File: config.mk
export PLATFORM = ihp-sg13g2
export DESIGN_NAME = spinner_accum
export DESIGN_NICKNAME = d
export VERILOG_FILES = /design/src/rtl/qbert_input_pkg.sv /design/src/rtl/toggle_sync.sv /design/src/rtl/spinner_accum.sv
export SDC_FILE = /design/constraint.sdc
export NUM_CORES = 1
export LEC_CHECK = 0
export ABC_CLOCK_PERIOD_IN_PS = 2600
export BUFFER_PORTS_ARGS = -buffer_cell sg13g2_buf_2
export CAP_MARGIN = 10
export CORE_ASPECT_RATIO = 0.5
export CORE_MARGIN = 20
export CORE_UTILIZATION = 35
export CTS_CLUSTER_SIZE = 8
export DETAILED_ROUTE_END_ITERATION = 12
export GPL_ROUTABILITY_DRIVEN = 0
export GPL_TIMING_DRIVEN = 0
export MAX_ROUTING_LAYER = Metal4
export PLACE_DENSITY = 0.6
export SLEW_MARGIN = 15
export SYNTH_ARGS = -nofsm -noshare
export SYNTH_HDL_FRONTEND = slang
export SYNTH_SLANG_ARGS = --single-unit
export TNS_END_PERCENT = 30
File: constraint.sdc
create_clock -name clk_sys -period 2.6 [get_ports clk_sys]
set_input_delay 0.26 -clock clk_sys [delete_from_list [all_inputs] [get_ports clk_sys]]
set_output_delay 0.26 -clock clk_sys [all_outputs]
set_load 0.01 [all_outputs]
File: src/rtl/qbert_input_pkg.sv
// Shared definitions for the Q*bert-family input conditioning blocks.
package qbert_input_pkg;

  localparam int SPIN_FRAC_BITS = 3;
  localparam int SPIN_ACC_W     = 11;
  localparam logic [1:0] INIT_LAST = 2'd2;

  typedef enum logic {
    INIT = 1'b0,
    RUN  = 1'b1
  } spin_state_t;

  // Sign-extend a spinner delta to accumulator width and scale by 2^-sens.
  function automatic logic [SPIN_ACC_W-1:0] scale_delta(input logic [7:0] d,
                                                        input logic [1:0] sens);
    logic [SPIN_ACC_W-1:0] sx;
    logic [1:0]            sh;
    sx = {{(SPIN_ACC_W-8){d[7]}}, d};
    sh = 2'(SPIN_FRAC_BITS) - sens;
    return sx << sh;
  endfunction

endpackage

File: src/rtl/toggle_sync.sv
// Two-flop synchroniser for a toggle-encoded event flag, with edge detect.
// While load_ref_i is high the reference tracks the input but no event is reported.
module toggle_sync (
  input  logic clk_sys,
  input  logic reset,
  input  logic d_i,
  input  logic load_ref_i,
  output logic event_o
);

  logic [1:0] sync_q;
  logic       ref_q;

  always_ff @(posedge clk_sys or posedge reset) begin
    if (reset) begin
      sync_q <= '0;
      ref_q  <= 1'b0;
    end else begin
      sync_q <= {sync_q[0], d_i};
      ref_q  <= sync_q[1];
    end
  end

  assign event_o = (sync_q[1] ^ ref_q) & ~load_ref_i;

endmodule

File: src/rtl/spinner_accum.sv
// Accumulates spinner deltas and digital spin ticks into an absolute dial position.
// state | meaning
// INIT  | 3 cycles after reset: edge reference absorbs the current toggle level
// RUN   | captures and ticks update the accumulator
module spinner_accum
  import qbert_input_pkg::*;
#(
  parameter int RATE_DIV     = 20000,
  parameter int DIGITAL_STEP = 2
) (
  input  logic       clk_sys,
  input  logic       reset,
  input  logic [8:0] spinner,
  input  logic       joy_left,
  input  logic       joy_right,
  input  logic [1:0] sens,
  output logic [7:0] position,
  output logic       moved
);

  localparam int CNT_W = $clog2(RATE_DIV);
  localparam logic [CNT_W-1:0]      CNT_LAST = CNT_W'(RATE_DIV - 1);
  localparam logic [SPIN_ACC_W-1:0] DIG_INC  = SPIN_ACC_W'(DIGITAL_STEP << SPIN_FRAC_BITS);

  spin_state_t state_q, state_d;
  logic [1:0]  init_cnt_q, init_cnt_d;
  logic        load_ref;
  logic        run;

  logic        spin_evt;
  logic        cap_vld_q, cap_vld_d;
  logic [7:0]  cap_data_q, cap_data_d;

  logic [CNT_W-1:0] cnt_q, cnt_d;
  logic             dig_active;
  logic             tick;

  logic [SPIN_ACC_W-1:0] acc_q, acc_d;
  logic [SPIN_ACC_W-1:0] spin_inc, dig_inc;
  logic                  moved_q, moved_d;

  toggle_sync u_toggle_sync (
    .clk_sys   (clk_sys),
    .reset     (reset),
    .d_i       (spinner[8]),
    .load_ref_i(load_ref),
    .event_o   (spin_evt)
  );

  always_ff @(posedge clk_sys or posedge reset) begin
    if (reset) begin
      state_q    <= INIT;
      init_cnt_q <= '0;
    end else begin
      state_q    <= state_d;
      init_cnt_q <= init_cnt_d;
    end
  end

  always_comb begin
    state_d    = state_q;
    init_cnt_d = init_cnt_q;
    load_ref   = 1'b0;
    run        = 1'b0;
    case (state_q)
      INIT: begin
        load_ref = 1'b1;
        if (init_cnt_q == INIT_LAST) begin
          state_d    = RUN;
          init_cnt_d = '0;
        end else begin
          init_cnt_d = init_cnt_q + 2'd1;
        end
      end
      RUN: run = 1'b1;
      default: state_d = INIT;
    endcase
  end

  // Delta data is stable long after the toggle, so it is captured unsynchronised.
  always_comb begin
    cap_vld_d  = run & spin_evt;
    cap_data_d = cap_data_q;
    if (cap_vld_d) cap_data_d = spinner[7:0];
  end

  always_comb begin
    dig_active = run & (joy_left ^ joy_right);
    tick       = dig_active && (cnt_q == CNT_LAST);
    cnt_d      = '0;
    if (dig_active && !tick) cnt_d = cnt_q + 1'b1;
  end

  always_comb begin
    spin_inc = cap_vld_q ? scale_delta(cap_data_q, sens) : '0;
    dig_inc  = '0;
    if (tick) dig_inc = joy_right ? DIG_INC : -DIG_INC;
    acc_d    = acc_q + spin_inc + dig_inc;
    moved_d  = acc_d[SPIN_ACC_W-1:SPIN_FRAC_BITS] != acc_q[SPIN_ACC_W-1:SPIN_FRAC_BITS];
  end

  always_ff @(posedge clk_sys or posedge reset) begin
    if (reset) begin
      cap_vld_q  <= 1'b0;
      cap_data_q <= '0;
      cnt_q      <= '0;
      acc_q      <= '0;
      moved_q    <= 1'b0;
    end else begin
      cap_vld_q  <= cap_vld_d;
      cap_data_q <= cap_data_d;
      cnt_q      <= cnt_d;
      acc_q      <= acc_d;
      moved_q    <= moved_d;
    end
  end

  assign position = acc_q[SPIN_ACC_W-1:SPIN_FRAC_BITS];
  assign moved    = moved_q;

endmodule

File: ihp-sg13g2_excerpts/config.mk
# Excerpt of ihp-sg13g2/config.mk
# A value set with ?= is a default, which the design's own settings replace.
export DONT_USE_CELLS += \
sg13g2_lgcp_1 \
sg13g2_sighold \
sg13g2_slgcp_1 \
sg13g2_dfrbp_2
export IO_PLACER_V ?= Metal2
export IO_PLACER_H ?= Metal3
export MIN_ROUTING_LAYER    ?= Metal2
export MAX_ROUTING_LAYER    ?= Metal5
File: ihp-sg13g2_excerpts/tech.lef
# Excerpt of ihp-sg13g2/lef/sg13g2_tech.lef
LAYER Metal2
  TYPE ROUTING ;
  DIRECTION VERTICAL ;
  PITCH 0.48 ;
  WIDTH 0.20 ;
END Metal2
LAYER Metal3
  TYPE ROUTING ;
  DIRECTION HORIZONTAL ;
  PITCH 0.42 ;
  WIDTH 0.20 ;
END Metal3
LAYER Metal4
  TYPE ROUTING ;
  DIRECTION VERTICAL ;
  PITCH 0.48 ;
  WIDTH 0.20 ;
END Metal4
LAYER Metal5
  TYPE ROUTING ;
  DIRECTION HORIZONTAL ;
  PITCH 0.42 ;
  WIDTH 0.20 ;
END Metal5
# Excerpt of ihp-sg13g2/lef/sg13g2_stdcell.lef
SITE CoreSite
  CLASS CORE ;
  SIZE 0.48 BY 3.78 ;
END CoreSite
File: ihp-sg13g2_excerpts/setRC.tcl
# Excerpt of ihp-sg13g2/setRC.tcl
# kohm/um and pF/um, for estimates until the routed wires are extracted.
set_layer_rc -layer Metal2 -resistance 2.53519E-03 -capacitance 1.69121E-04
set_layer_rc -layer Metal3 -resistance 1.54329E-03 -capacitance 1.82832E-04
set_layer_rc -layer Metal4 -resistance 6.31424E-04 -capacitance 1.66454E-04
set_layer_rc -layer Metal5 -resistance 6.84051E-04 -capacitance 8.57431E-05
set_wire_rc -signal -resistance 2.07259E-03 -capacitance 1.73072E-04
set_wire_rc -clock -resistance 2.48603E-03 -capacitance 1.44812E-04
File: ihp-sg13g2_excerpts/cells.lib
/* Excerpt of the cell library that the flow read, with its values unchanged. It holds, for a
   selection of cell families, the type with the most total area after synthesis of the first run.
   It also covers part of the worst setup path after layout of the first run. Delay tables are given
   for some arcs of that path, cut to the rows and columns near its slews and loads. Of an arc's
   conditions, only those that set its delay on the path are kept. Further tables are examples, with
   their first few index points only. Other cells, attributes and tables are omitted. */
/* ihp-sg13g2/lib/sg13g2_stdcell_typ_1p20V_25C.lib */
library (sg13g2_stdcell_typ_1p20V_25C) {
  delay_model : table_lookup;
  capacitive_load_unit (1,pf);
  leakage_power_unit : "1pW";
  time_unit : "1ns";
  voltage_unit : "1V";
  nom_temperature : 25;
  nom_voltage : 1.2;
  operating_conditions (sg13g2_stdcell_typ_1p20V_25C) {
    process : 1;
    temperature : 25;
    voltage : 1.2;
  }
  lu_table_template (TIMING_DELAY_7x7ds1) {
    variable_1 : input_net_transition;
    variable_2 : total_output_net_capacitance;
  }
  power_lut_template (passive_POWER_7x1ds1) {
    variable_1 : input_transition_time;
  }
  cell (sg13g2_a21oi_2) {
    area : 14.5152;
    pin (Y) {
      direction : "output";
      function : "!((A1*A2)+B1)";
      timing () {
        related_pin : "A2";
        timing_sense : negative_unate;
        timing_type : combinational;
        cell_rise (TIMING_DELAY_7x7ds1) {
          index_1 ("0.0186, 0.0966, 0.174");
          index_2 ("0.001, 0.0468, 0.078");
          values ( \
            "0.0509954, 0.185723, 0.276053", \
            "0.0785486, 0.218856, 0.309313", \
            "0.0945351, 0.246691, 0.338073" \
          );
        }
      }
    }
    pin (A1) {
      direction : "input";
      capacitance : 0.00581304;
    }
    pin (A2) {
      direction : "input";
      capacitance : 0.00608028;
    }
    pin (B1) {
      direction : "input";
      capacitance : 0.00564011;
    }
  }
  cell (sg13g2_and3_1) {
    area : 12.7008;
    pin (X) {
      direction : "output";
      function : "(A*B*C)";
      timing () {
        related_pin : "C";
        timing_sense : positive_unate;
        timing_type : combinational;
        cell_fall (TIMING_DELAY_7x7ds1) {
          index_1 ("0.0186, 0.0966, 0.174");
          index_2 ("0.001, 0.0234");
          values ( \
            "0.0691248, 0.127808", \
            "0.107598, 0.167", \
            "0.133672, 0.194448" \
          );
        }
      }
    }
    pin (A) {
      direction : "input";
      capacitance : 0.00253572;
    }
    pin (B) {
      direction : "input";
      capacitance : 0.00251441;
    }
    pin (C) {
      direction : "input";
      capacitance : 0.00252248;
    }
  }
  cell (sg13g2_buf_16) {
    area : 45.36;
    pin (X) {
      direction : "output";
      function : "A";
      timing () {
        related_pin : "A";
        timing_sense : positive_unate;
        timing_type : combinational;
        cell_rise (TIMING_DELAY_7x7ds1) {
          index_1 ("0.0186, 0.0966, 0.174");
          index_2 ("0.001, 0.3744, 0.624");
          values ( \
            "0.0559696, 0.129942, 0.174003", \
            "0.09361, 0.168776, 0.212744", \
            "0.118026, 0.195208, 0.238981" \
          );
        }
      }
    }
    pin (A) {
      direction : "input";
      capacitance : 0.0170499;
    }
  }
  cell (sg13g2_dfrbpq_1) {
    area : 48.9888;
    cell_leakage_power : 510.516;
    pin (Q) {
      direction : "output";
      function : "IQ";
    }
    pin (CLK) {
      direction : "input";
      capacitance : 0.00276968;
      internal_power () {
        rise_power (passive_POWER_7x1ds1) {
          index_1 ("0.0186, 0.0966");
          values ( \
            "0.0110468, 0.0106605" \
          );
        }
      }
    }
    pin (D) {
      direction : "input";
      capacitance : 0.00141962;
    }
    pin (RESET_B) {
      direction : "input";
      capacitance : 0.00508666;
    }
    ff (IQ,IQN) {
      clear : "RESET_B'";
      clocked_on : "CLK";
      next_state : "D";
    }
  }
  cell (sg13g2_mux2_1) {
    area : 18.144;
    cell_leakage_power : 246.339;
    pin (X) {
      direction : "output";
      function : "(!S*A0)+(S*A1)";
    }
    pin (A0) {
      direction : "input";
      capacitance : 0.00278055;
    }
    pin (A1) {
      direction : "input";
      capacitance : 0.00288461;
    }
    pin (S) {
      direction : "input";
      capacitance : 0.00505031;
    }
  }
  cell (sg13g2_mux2_2) {
    area : 19.9584;
    pin (X) {
      direction : "output";
      function : "(!S*A0)+(S*A1)";
      timing () {
        related_pin : "S";
        timing_sense : negative_unate;
        timing_type : combinational;
        when : "(A0 * !A1)";
        cell_fall (TIMING_DELAY_7x7ds1) {
          index_1 ("0.0186, 0.0966, 0.174");
          index_2 ("0.001, 0.0468");
          values ( \
            "0.15996, 0.238554", \
            "0.193317, 0.272163", \
            "0.214624, 0.293276" \
          );
        }
      }
    }
    pin (A0) {
      direction : "input";
      capacitance : 0.00277208;
    }
    pin (A1) {
      direction : "input";
      capacitance : 0.00287527;
    }
    pin (S) {
      direction : "input";
      capacitance : 0.00504218;
    }
  }
  cell (sg13g2_nand3_1) {
    area : 9.072;
    pin (Y) {
      direction : "output";
      function : "!(A*B*C)";
      timing () {
        related_pin : "B";
        timing_sense : negative_unate;
        timing_type : combinational;
        cell_fall (TIMING_DELAY_7x7ds1) {
          index_1 ("0.0186, 0.0966");
          index_2 ("0.001, 0.0234");
          values ( \
            "0.0533148, 0.188643", \
            "0.0793009, 0.223065" \
          );
        }
      }
    }
    pin (A) {
      direction : "input";
      capacitance : 0.00287977;
    }
    pin (B) {
      direction : "input";
      capacitance : 0.00300949;
    }
    pin (C) {
      direction : "input";
      capacitance : 0.00297917;
    }
  }
  cell (sg13g2_nor4_2) {
    area : 21.7728;
    pin (Y) {
      direction : "output";
      function : "!(A+B+C+D)";
      timing () {
        related_pin : "C";
        timing_sense : negative_unate;
        timing_type : combinational;
        cell_fall (TIMING_DELAY_7x7ds1) {
          index_1 ("0.0966, 0.174");
          index_2 ("0.001, 0.0468");
          values ( \
            "0.0563988, 0.127426", \
            "0.0725338, 0.163737" \
          );
        }
      }
    }
    pin (A) {
      direction : "input";
      capacitance : 0.00575888;
    }
    pin (B) {
      direction : "input";
      capacitance : 0.00571716;
    }
    pin (C) {
      direction : "input";
      capacitance : 0.00567206;
    }
    pin (D) {
      direction : "input";
      capacitance : 0.00553397;
    }
  }
  cell (sg13g2_xnor2_1) {
    area : 14.5152;
    cell_leakage_power : 194.767;
    pin (Y) {
      direction : "output";
      function : "!(A^B)";
      timing () {
        related_pin : "A";
        timing_sense : positive_unate;
        timing_type : combinational;
        when : "B";
        cell_rise (TIMING_DELAY_7x7ds1) {
          index_1 ("0.0186, 0.0966, 0.174");
          index_2 ("0.001, 0.0234");
          values ( \
            "0.0729248, 0.140903", \
            "0.10391, 0.172873", \
            "0.125105, 0.195179" \
          );
        }
      }
      timing () {
        related_pin : "A";
        timing_sense : non_unate;
        timing_type : combinational;
        cell_rise (TIMING_DELAY_7x7ds1) {
          index_1 ("0.0186, 0.0966, 0.174, 0.3294");
          index_2 ("0.001, 0.0234");
          values ( \
            "0.0543961, 0.186415", \
            "0.0819378, 0.218583", \
            "0.0990472, 0.246367", \
            "0.12188, 0.295512" \
          );
        }
      }
    }
    pin (A) {
      direction : "input";
      capacitance : 0.00562179;
    }
    pin (B) {
      direction : "input";
      capacitance : 0.00508831;
    }
  }
}
Use of the excerpt's cells after synthesis of the first run
Cells by type: dfrbpq_1 (number 42, area of all instances 2057.5 um^2); xnor2_1 (number 32, area of all instances 464.5 um^2); mux2_1 (number 17, area of all instances 308.4 um^2); nand3_1 (number 16, area of all instances 145.2 um^2); and3_1 (number 2, area of all instances 25.4 um^2); nor4_2 (number 1, area of all instances 21.8 um^2); a21oi_2 (number 1, area of all instances 14.5 um^2); other types (29) (number 273, area of all instances 2663.2 um^2); all cells (number 384, area of all instances 5700.5 um^2).

Cell delays on the worst setup path of the routed design of the first run
Loads are pin plus wire capacitance. Wire resistance can move a delay away from a plain table lookup.

Path kind: in2reg. Arrival at the input port: 0.2600 ns.

Arc by arc: buf_16 (pins A->X, edges rise->rise, wire delay to the input 0.0003 ns, input slew 0.0007 ns, output load 0.0245 pF, arc delay 0.0519 ns); buf_16 (pins A->X, edges rise->rise, wire delay to the input 0.0005 ns, input slew 0.0191 ns, output load 0.0251 pF, arc delay 0.0609 ns); buf_16 (pins A->X, edges rise->rise, wire delay to the input 0.0006 ns, input slew 0.0201 ns, output load 0.0239 pF, arc delay 0.0612 ns); mux2_2 (pins S->X, edges rise->fall, wire delay to the input 0.0004 ns, input slew 0.0199 ns, output load 0.0150 pF, arc delay 0.1846 ns); buf_1 (pins A->X, edges fall->fall, wire delay to the input 0.0001 ns, input slew 0.0530 ns, output load 0.0053 pF, arc delay 0.0778 ns); a22oi_1 (pins B1->Y, edges fall->rise, wire delay to the input 0.0000 ns, input slew 0.0268 ns, output load 0.0122 pF, arc delay 0.1263 ns); nor4_2 (pins C->Y, edges rise->fall, wire delay to the input 0.0002 ns, input slew 0.1357 ns, output load 0.0177 pF, arc delay 0.0941 ns); nor3_2 (pins B->Y, edges fall->rise, wire delay to the input 0.0002 ns, input slew 0.0605 ns, output load 0.0324 pF, arc delay 0.2195 ns); a221oi_1 (pins A1->Y, edges rise->fall, wire delay to the input 0.0008 ns, input slew 0.2325 ns, output load 0.0060 pF, arc delay 0.1540 ns); or4_1 (pins A->X, edges fall->fall, wire delay to the input 0.0001 ns, input slew 0.1179 ns, output load 0.0151 pF, arc delay 0.2725 ns); buf_8 (pins A->X, edges fall->fall, wire delay to the input 0.0002 ns, input slew 0.0814 ns, output load 0.0102 pF, arc delay 0.0963 ns); a21oi_2 (pins A1->Y, edges fall->rise, wire delay to the input 0.0001 ns, input slew 0.0217 ns, output load 0.0143 pF, arc delay 0.0832 ns); or4_1 (pins C->X, edges rise->rise, wire delay to the input 0.0001 ns, input slew 0.0839 ns, output load 0.0043 pF, arc delay 0.1062 ns); nand3_1 (pins B->Y, edges rise->fall, wire delay to the input 0.0000 ns, input slew 0.0371 ns, output load 0.0105 pF, arc delay 0.1175 ns); buf_1 (pins A->X, edges fall->fall, wire delay to the input 0.0002 ns, input slew 0.1096 ns, output load 0.0050 pF, arc delay 0.0989 ns); a21o_1 (pins B1->X, edges fall->fall, wire delay to the input 0.0000 ns, input slew 0.0279 ns, output load 0.0043 pF, arc delay 0.1036 ns); and3_1 (pins C->X, edges fall->fall, wire delay to the input 0.0000 ns, input slew 0.0309 ns, output load 0.0064 pF, arc delay 0.0895 ns); a21oi_2 (pins A2->Y, edges fall->rise, wire delay to the input 0.0000 ns, input slew 0.0315 ns, output load 0.0067 pF, arc delay 0.0723 ns); xnor2_1 (pins A->Y, edges rise->rise, wire delay to the input 0.0000 ns, input slew 0.0625 ns, output load 0.0119 pF, arc delay 0.1355 ns); xnor2_1 (pins A->Y, edges rise->rise, wire delay to the input 0.0002 ns, input slew 0.1264 ns, output load 0.0016 pF, arc delay 0.1140 ns).

Arrival time: 2.5836 ns. Data required time: 2.6495 ns. Slack: 0.0660 ns.

==> metrics.txt, run 1 <==
outcome finished, final reports clean; IO Count 24; DR iter-0 viols 142; ANT cells 0; RSZ-0062 raised after global routing yes; Final Setup Violations 0; Seq/Total Area, Yosys 36.1%; Rows 23; fmax 395 MHz; worst-path maximum fanout 5; Max clock buf depth 2; number of global-route vias before repair 2839; post-route cell area 0.00671 mm2; Switch Pwr 712 uW; critical path required time 2.65 ns; crit path DAT 2.58 ns; Syn Nets 399; max cap viols 0; slowest CP cell or4_1; clock network power share 18.1%; synth warn 1; Comb pwr share 37.5%; Final Hold Fails 0; Pint 1770 uW; Sink Count 42; cell area after synthesis 0.00570 mm2; initial antenna violation count 0; reg2reg setup slack 0.08 ns; area grow syn2layout 17.8%; Die Wd 220 um; clock latency on the worst-skew pair 0.17 ns; crit-path cells buf_16 -> buf_16 -> buf_16 -> mux2_2 -> buf_1 -> a22oi_1 -> nor4_2 -> nor3_2 -> a221oi_1 -> or4_1 -> buf_8 -> a21oi_2 -> or4_1 -> nand3_1 -> buf_1 -> a21o_1 -> and3_1 -> a21oi_2 -> xnor2_1 -> xnor2_1; first-pass GRT wire length 16400 um; CTS tree done; Sw Share 28.7%; Die ar. 0.0287 mm2; Worst-path clk slew 0.03 ns; Critical Path Source Type input pin; vias per cell 5.96; Reg-to-Reg End acc_q[10]; hold-critical path depth 1; Metal3 WL 4660 um; R2R cell count 18; Rel. slew slack 89.4%; worst vdd ir 4.52 mV; min cycle time layout 2.53 ns; average wire per standard cell 22.5 um; share of cells above drive strength 1 15.9%; DR vias 2808; endpoint type of the worst setup path flip-flop; CTS Buf Count 9; H-tree Lvls 3; Post-CTS Hold Fix Bufs 0; router iterations before antenna repair 4; drt drc 0; syn_area_per_cell 14.8 um2; placed instance area 0.00602 mm2; nets 482; largest net degree at the start of global routing 9; CTS root buffer buf_8; worst clock skew 0.00215 ns; Starting Density 36.4%; Routed WL 10600 um; overall routing resource usage 6.67%; Tightest Pin Transition 0.265 ns; Final Util 42.9%; GR Overflow Total 0; Pleak 0.588 uW; Syn Inst Count 384; Pwr Density 370 mW/mm2; slowest stage delay, CP 0.27 ns; Yosys cell types 36; WHS 0.174 ns; crit path kind in -> reg; Die Y 130 um; Metal2 WL 5640 um; sequential share of power 44.4%; Tapcells 0; ratio of final minimum period to clock period 97.5%; Yosys reg bits 42; CP most frequent cell buf_16; Hold Path Class in -> reg; Metal4 wire len 270 um; CORE AREA 0.0156 mm2; input/output buffers 22; reg-to-reg critical path startpoint cnt_q[3]; max-slew violations 0; Worst Hold Launch spinner[8]; post-detail-place hpwl 7750 um; Hold EP u_toggle_sync.sync_q[0]; post-route ant nets 0; pins over their fanout limit 0
[critical path, delay by kind of cell]
kind                      cells  cell delay [ns]
buffers and inverters         6             0.45
muxes                         1             0.18
xor gates and xnor gates      2             0.25
and+or+nand+nor               6             0.90
AOI/OAI and AO/OA             5             0.53
[stage by stage]
step / std cells / setup WS [ns] / setup TNS (ns) / power (uW)
after floorplan: 384 / 0.204 / 0 / 1760
after global placement: 406 / -0.132 / -0.238 / 1950
after detailed placement: 423 / -0.368 / -0.899 / 1970
after CTS: 451 / 0.00595 / 0 / 2460
after global routing: 471 / -0.0570 / -0.102 / 2620
final: 471 / 0.0660 / 0 / 2490
[per-layer routing]
metal	up-vias	part of all wire (%)	global-route usage, %
Metal2	1251	53	11.0
Metal3	44	44	8.38
Metal1	1513	-	-
Metal5	-	0	-
Metal4	0	2.6	0.107
[flip-flops by register name, summed over array words and instances, names as in the netlist, 2 cells and up]
signal                flops
cnt_q                    15
acc_q                    11
cap_data_q                8
init_cnt_q                2
u_toggle_sync.sync_q      2
[cells by family after synthesis]
family,after synthesis,share of synthesized area (%)
flops,42,36.1
compound gates,66,12.6
simple gates,163,26.0
buf+inv,52,8.69
mux,17,5.41
xor+xnor,44,11.2
[cells in the final DEF (no fill, tap or decap), types with 3 or more instances in the layout]
master    netlist  final
a21o_1          7      7
a21oi_1        13     12
a221oi_1       14     14
a22oi_1         8      8
and2_1         20     19
and4_1          5      5
buf_1          16     59
buf_16          0      3
buf_2           3     27
buf_4          12     12
buf_8           3     14
dfrbpq_1       42     37
dfrbpq_2        0      5
inv_1          17     23
mux2_1         17     16
nand2_1        30     30
nand2b_1       10     10
nand3_1        16     16
nand3b_1        4      4
nand4_1         4      4
nor2_1         40     39
nor2b_1         6      6
nor3_1          6      3
nor3_2          1      4
nor4_1          4      3
o21ai_1        23     23
or2_1           5      5
or4_1           5      5
xnor2_1        32     32
xor2_1         12     12
[timing repair]
| action | in CTS | in global routing |
|---|---|---|
| pin swaps | 8 | 27 |
| endpoints found under the setup margin | 3 | 3 |
| setup buffers | 13 | 21 |
| gates resized for setup | 4 | 26 |
[power by group through the flow]
stage | Clock (uW) | Combinational (uW) | Sequential [uW]
final | 449 | 933 | 1100
after global routing | 490 | 1020 | 1110
after CTS | 464 | 890 | 1100
after detailed placement | 0 | 860 | 1110
after global placement | 0 | 840 | 1110
after floorplan | 0 | 669 | 1090
[synthesized netlist by cell type]
| cell | instances | area share, % |
|---|---|---|
| or2_2 | 1 | 0.19 |
| nor2_1 | 40 | 5.1 |
| nor3_1 | 6 | 0.95 |
| buf_1 | 16 | 2.0 |
| a21o_1 | 7 | 1.6 |
| xor2_1 | 12 | 3.1 |
| a221oi_1 | 14 | 3.6 |
| and2_1 | 20 | 3.2 |
| a22oi_1 | 8 | 1.5 |
| inv_1 | 17 | 1.6 |
| and4_1 | 5 | 1.3 |
| a21oi_2 | 1 | 0.25 |
| buf_8 | 3 | 1.2 |
| nand4_1 | 4 | 0.76 |
| buf_2 | 3 | 0.48 |
| nand2b_1 | 10 | 1.6 |
| nand3_1 | 16 | 2.5 |
| nor4_2 | 1 | 0.38 |
| or3_2 | 1 | 0.25 |
| and4_2 | 1 | 0.29 |
| nor4_1 | 4 | 0.76 |
| or4_1 | 5 | 1.3 |
| nor3_2 | 1 | 0.29 |
| dlygate4sd1_1 | 1 | 0.25 |
| or2_1 | 5 | 0.80 |
| dfrbpq_1 | 42 | 36 |
| or3_1 | 1 | 0.22 |
| nand2_1 | 30 | 3.8 |
| nand3b_1 | 4 | 0.89 |
| nor2b_1 | 6 | 0.95 |
| xnor2_1 | 32 | 8.1 |
| mux2_1 | 17 | 5.4 |
| and3_1 | 2 | 0.45 |
| buf_4 | 12 | 3.1 |
| o21ai_1 | 23 | 3.7 |
| a21oi_1 | 13 | 2.1 |
[worst max path at each step]
stage,endpoint,start
floorplan,acc_q[10],cnt_q[0]
global placement,acc_q[10],cnt_q[0]
detailed placement,acc_q[10],sens[1]
CTS,acc_q[10],cap_data_q[0]
global route,acc_q[10],cap_data_q[0]
finish,acc_q[10],sens[1]
[layout make-up]
| type | instances | area [um2] |
|---|---|---|
| Buffer | 34 | 432 |
| Clock buffer | 9 | 212 |
| Clock inverter | 6 | 32.7 |
| Fill cell | 995 | 8940 |
| Inverter | 17 | 92.5 |
| Multi-Input combinational cell | 290 | 3190 |
| Sequential cell | 42 | 2070 |
| Timing Repair Buffer | 73 | 684 |
Note: power is estimated with default switching activity, not from simulation.
==> run 2: changes to the inputs <==
--- a/config.mk
+++ b/config.mk
@@ -5,6 +5,7 @@
 export SDC_FILE = /design/constraint.sdc
 export NUM_CORES = 1
 export LEC_CHECK = 0
+export ABC_AREA = 1
 export ABC_CLOCK_PERIOD_IN_PS = 2600
 export BUFFER_PORTS_ARGS = -buffer_cell sg13g2_buf_2
 export CAP_MARGIN = 10
@@ -16,7 +17,7 @@
 export GPL_ROUTABILITY_DRIVEN = 0
 export GPL_TIMING_DRIVEN = 0
 export MAX_ROUTING_LAYER = Metal4
-export PLACE_DENSITY = 0.6
+export PLACE_DENSITY = 0.61
 export SLEW_MARGIN = 15
 export SYNTH_ARGS = -nofsm -noshare
 export SYNTH_HDL_FRONTEND = slang
==> metrics.txt, run 2 <==
max cap viols 0; Final Hold Fails 0; RSZ-0062 raised after global routing no; largest net degree at the start of global routing 9; Final Setup Violations 0; crit-path cells nand3_1 -> nor3_2 -> nand4_1 -> buf_4 -> buf_1 -> xnor2_1 -> nand2_1 -> nand2_2 -> nand2_2 -> nand2_2 -> nand2_1 -> nand2_2 -> xor2_1 -> xnor2_1 -> nor2_2 -> nand3_1 -> nor2_1 -> nand3_1; ys flop type dfrbpq_1; worst-path maximum fanout 8; Synth top area share 44.9%; initial antenna violation count 0; post-cts sizing count 0; commonest non-fill, non-tap cell in the layout nand2_1; cell area after synthesis 0.00458 mm2; Largest regs cnt_q x15, acc_q x11, cap_data_q x8; largest cells by area after synthesis dfrbpq_1 45%, nand2_1 10%, xnor2_1 6.3%; first-pass GRT wire length 12600 um; average wire per standard cell 19.8 um; Largest Register cnt_q; placed instance area 0.00488 mm2; vias per cell 5.42; area grow syn2layout 11.8%; combinational family with the most area after synthesis simple AND/OR/NAND/NOR gates; Worst Hold Launch spinner[8]; endpoint type of the worst setup path flip-flop; Syn Nets 338; nets 384; max reg flops 15; Yosys reg bits 42; post-detail-place hpwl 5950 um; power consumption 2200 uW; slowest CP cell dfrbpq_1; Syn Inst Count 323; CTS root buffer buf_8; min cycle time layout 2.14 ns; post-route cell area 0.00512 mm2; hold-critical path depth 1; fmax 467 MHz; Rows 20; Compound-Gate Fraction of Synth Area 5.22%; crit path DAT 2.19 ns; pins over their fanout limit 0; CP most frequent cell nand2_2; reg-to-reg critical path startpoint cnt_q[0]; worst clock skew 0.00349 ns; Tightest Pin Transition 0.267 ns; CORE AREA 0.0122 mm2; Post-CTS Hold Fix Bufs 0; IO Count 24; Rel. slew slack 89.3%; number of global-route vias before repair 2113; Worst-path clk slew 0.03 ns; ratio of final minimum period to clock period 82.3%; Worst setup startpoint cnt_q[0]; xor and xnor fraction of the mapped netlist area 10.1%; clock latency on the worst-skew pair 0.17 ns; synth warn 1; post-route ant nets 0; Tapcells 0; Die Wd 202 um; Max clock buf depth 2; CTS Buf Count 9; H-tree Lvls 3; router iterations before antenna repair 4; Routed WL 7390 um; area leader, netlist dfrbpq_1; Setup TNS Final 0 ns; overall routing resource usage 6.22%; drt drc 0; Pwr Density 428 mW/mm2; GR Overflow Total 0; CTS tree done; Die Y 121 um; critical path required time 2.65 ns; R2R cell count 18; Yosys cell types 27; DR vias 2023; worst setup margin 0.461 ns; Sink Count 42; syn_area_per_cell 14.2 um2; input/output buffers 23; multiplexer share of the synthesized area 1.58%; Critical Path Source Type flip-flop; simple-gate area share of the yosys netlist 30.8%; slowest stage delay, CP 0.20 ns; max-slew violations 0; top-count cell post-synth nand2_1; share of cells above drive strength 1 17.2%; Seq/Total Area, Yosys 44.9%; crit path kind reg -> reg; worst vdd ir 17.7 mV; outcome finished, final reports clean; commonest cells after routing, fill and taps aside 64 x nand2_1, 44 x inv_1, 42 x dfrbpq_1, 32 x nor2_1, 23 x buf_2; Hold Path Class in -> reg; Setup WS pre-CTS 0.379 ns; Die ar. 0.0244 mm2; Starting Density 37.6%; ANT cells 0; DR iter-0 viols 84; ranking of synthesized cells by instance count 64 x nand2_1, 42 x dfrbpq_1, 38 x inv_1; post-CTS setup repair buffer count 0; Pleak 0.465 uW
-- run 2: path summary, 6_finish.rpt --
check	end	slack [ns]
max	moved	0.46
min	u_toggle_sync.sync_q[0]	0.18
max reg2reg	moved	0.46
min reg2reg	u_toggle_sync.sync_q[1]	0.19
max in group asynchronous	acc_q[0]	1.52
min in group asynchronous	cap_data_q[7]	0.47
-- run 2: cells by family after synthesis --
family	Yosys count
AO/OA/AOI/OAI	25
XOR/XNOR	32
buffers and inverters	53
flip-flops	42
multiplexers	4
AND/OR/NAND/NOR	167
-- run 2: worst max-delay path, delay by kind of cell, from the launching register on --
| family | cells | cell delay (ns) |
|---|---|---|
| flip-flops | 1 | 0.20 |
| AND/OR/NAND/NOR | 13 | 1.11 |
| buffers and inverters | 2 | 0.29 |
| XOR/XNOR | 3 | 0.40 |
-- run 2: stage by stage --
| stage | hold slack [ns] | util (%) | instances |
|---|---|---|---|
| CTS | 0.165 | 42.0 | 373 |
| detailed placement | 0.184 | 40.0 | 358 |
| finish | 0.177 | 42.0 | 373 |
| floorplan | 0.184 | - | 323 |
| global route | 0.154 | 42.0 | 373 |
| global placement | 0.184 | 39.3 | 346 |
-- run 2: metal layers --
layer	track usage, %	wire length [um]
Metal4	0	96
Metal3	6.58	2940
Metal2	11.9	4350
Metal5	-	0
-- run 2: area by class of cell --
| type | instances | area [um2] |
|---|---|---|
| Clock inverter | 6 | 32.7 |
| Timing Repair Buffer | 35 | 296 |
| Multi-Input combinational cell | 228 | 2190 |
| Buffer | 12 | 111 |
| Inverter | 41 | 229 |
| Clock buffer | 9 | 212 |
| Fill cell | 765 | 7070 |
| Sequential cell | 42 | 2060 |
-- run 2: report_power, final --
group          switching (uW)  internal (uW)  total, uW
clock                     174            261        435
combinational             372            318        690
sequential               49.9           1020       1070
total                     596           1600       2200
==> run 3: changes to the inputs <==
--- a/config.mk
+++ b/config.mk
@@ -6,7 +6,7 @@
 export NUM_CORES = 1
 export LEC_CHECK = 0
 export ABC_AREA = 1
-export ABC_CLOCK_PERIOD_IN_PS = 2600
+export ABC_CLOCK_PERIOD_IN_PS = 1900
 export BUFFER_PORTS_ARGS = -buffer_cell sg13g2_buf_2
 export CAP_MARGIN = 10
 export CORE_ASPECT_RATIO = 0.5
@@ -17,7 +17,7 @@
 export GPL_ROUTABILITY_DRIVEN = 0
 export GPL_TIMING_DRIVEN = 0
 export MAX_ROUTING_LAYER = Metal4
-export PLACE_DENSITY = 0.61
+export PLACE_DENSITY = 0.63
 export SLEW_MARGIN = 15
 export SYNTH_ARGS = -nofsm -noshare
 export SYNTH_HDL_FRONTEND = slang
==> constraint.sdc (replaced) <==
create_clock -name clk_sys -period 1.9 [get_ports clk_sys]
set_input_delay 0.19 -clock clk_sys [delete_from_list [all_inputs] [get_ports clk_sys]]
set_output_delay 0.19 -clock clk_sys [all_outputs]
set_load 0.01 [all_outputs]
==> metrics.txt, run 3 (synthesized netlist as in run 2, its figures left out) <==
input/output buffers 23; worst-path maximum fanout 4; drt drc 0; RSZ-0062 raised after global routing yes; Rel. slew slack 90.3%; Post-CTS Hold Fix Bufs 0; Tapcells 0; fmax 522 MHz; endpoint type of the worst setup path flip-flop; crit-path cells nand3_1 -> nor3_2 -> buf_2 -> nand3_1 -> xnor2_1 -> buf_1 -> nor3_1 -> nor2_1 -> xnor2_1 -> nor3_2 -> nand2_2 -> nor2_2 -> nand3_1 -> nor2_2 -> nand3_1; clock latency on the worst-skew pair 0.17 ns; Setup WS pre-CTS -0.261 ns; commonest cells after routing, fill and taps aside 59 x nand2_1, 45 x buf_1, 42 x inv_1, 36 x dfrbpq_1, 29 x nor2_1; CP most frequent cell nand3_1; number of global-route vias before repair 2199; IO Count 24; power consumption 3090 uW; H-tree Lvls 3; CTS root buffer buf_8; slowest CP cell dfrbpq_2; CTS Buf Count 9; failing checks setup timing; Die ar. 0.0244 mm2; Final Setup Violations 1; worst vdd ir 12.0 mV; commonest non-fill, non-tap cell in the layout nand2_1; placed instance area 0.00488 mm2; CORE AREA 0.0122 mm2; max-slew violations 0; DR vias 2103; ANT cells 0; outcome finished, violations left; Sink Count 42; R2R cell count 15; initial antenna violation count 0; hold-critical path depth 1; critical path required time 1.95 ns; crit path kind reg -> reg; post-detail-place hpwl 5670 um; CTS tree done; Tightest Pin Transition 0.242 ns; Starting Density 37.6%; area grow syn2layout 18.8%; Max clock buf depth 2; max cap viols 0; DR iter-0 viols 83; Die Wd 202 um; first-pass GRT wire length 12600 um; share of cells above drive strength 1 22.7%; overall routing resource usage 6.07%; crit path DAT 1.96 ns; worst setup margin -0.0148 ns; ratio of final minimum period to clock period 101%; Critical Path Source Type flip-flop; Die Y 121 um; Largest Register cnt_q; nets 412; Routed WL 7490 um; Final Hold Fails 0; Worst-path clk slew 0.03 ns; GR Overflow Total 0; vias per cell 5.24; min cycle time layout 1.91 ns; router iterations before antenna repair 4; worst clock skew 0.00216 ns; Rows 20; Pwr Density 567 mW/mm2; Pleak 0.447 uW; post-route ant nets 0; pins over their fanout limit 0; Hold Path Class in -> reg; max reg flops 15; post-route cell area 0.00545 mm2; slowest stage delay, CP 0.20 ns; largest net degree at the start of global routing 9; Largest regs cnt_q x15, acc_q x11, cap_data_q x8; average wire per standard cell 18.7 um
[run 3: changes by cell type in the layout (fill, tap and decap cells not counted), moves of 3 or more]
cell,change
buf_1,+23
buf_2,+4
dfrbpq_1,-6
dfrbpq_2,+6
nand2_1,-5
nand2_2,+5
nor2_1,-3
nor2_2,+3
nor2b_1,-3
nor2b_2,+3
[run 3: timing repair]
action / in CTS / in global routing
pin swaps: 14 / 19
setup buffers: 18 / 10
gates cloned: 0 / 0
endpoints found under the setup margin: 4 / 5
gates resized for setup: 13 / 16
[run 3: area by class of cell]
| cell class | count | area (um2) |
|---|---|---|
| buffer | 12 | 111 |
| clock buffer | 9 | 212 |
| clock inverter | 6 | 32.7 |
| fill | 761 | 6750 |
| inverter | 41 | 232 |
| multi-input combinational | 228 | 2250 |
| sequential | 42 | 2070 |
| timing repair buffer | 63 | 544 |
[run 3: through the flow]
step	TNS [ns]	hold WS, ns	cells	util, %
after floorplan	0	0.184	323	-
after CTS	0	0.0949	391	43.7
after detailed placement	-0.409	0.184	358	40.0
final	-0.0148	0.107	401	44.7
after global routing	-0.325	0.0889	401	44.7
after global placement	-0.0676	0.184	346	39.3
[run 3: routing by layer]
layer / vias to the layer above / share of wire (%) / GRT usage [%] / routed length [um]
Metal1: 1179 / - / - / -
Metal2: 902 / 58 / 11.2 / 4330
Metal3: 22 / 40 / 6.67 / 3020
Metal4: 0 / 1.8 / 0.0762 / 135
Metal5: - / 0 / - / 0
[run 3: power breakdown]
| part | internal, uW | switching, uW |
|---|---|---|
| combinational | 476 | 548 |
| clock | 358 | 239 |
| sequential | 1400 | 71.1 |
| total | 2230 | 858 |
[run 3: final timing paths]
kind	end	slack, ns	start
max	moved	-0.01	cnt_q[0]
min	u_toggle_sync.sync_q[0]	0.11	spinner[8]
max reg2reg	moved	-0.01	cnt_q[0]
min reg2reg	u_toggle_sync.sync_q[1]	0.19	u_toggle_sync.sync_q[0]
max in group asynchronous	u_toggle_sync.sync_q[1]	1.10	reset
min in group asynchronous	cap_data_q[6]	0.38	reset
[run 3: critical path: cells and delay by family (launching register included)]
kind | cells | cell delay [ns]
xor gates and xnor gates | 2 | 0.29
buffers and inverters | 2 | 0.19
DFF | 1 | 0.20
and+or+nand+nor | 11 | 1.11
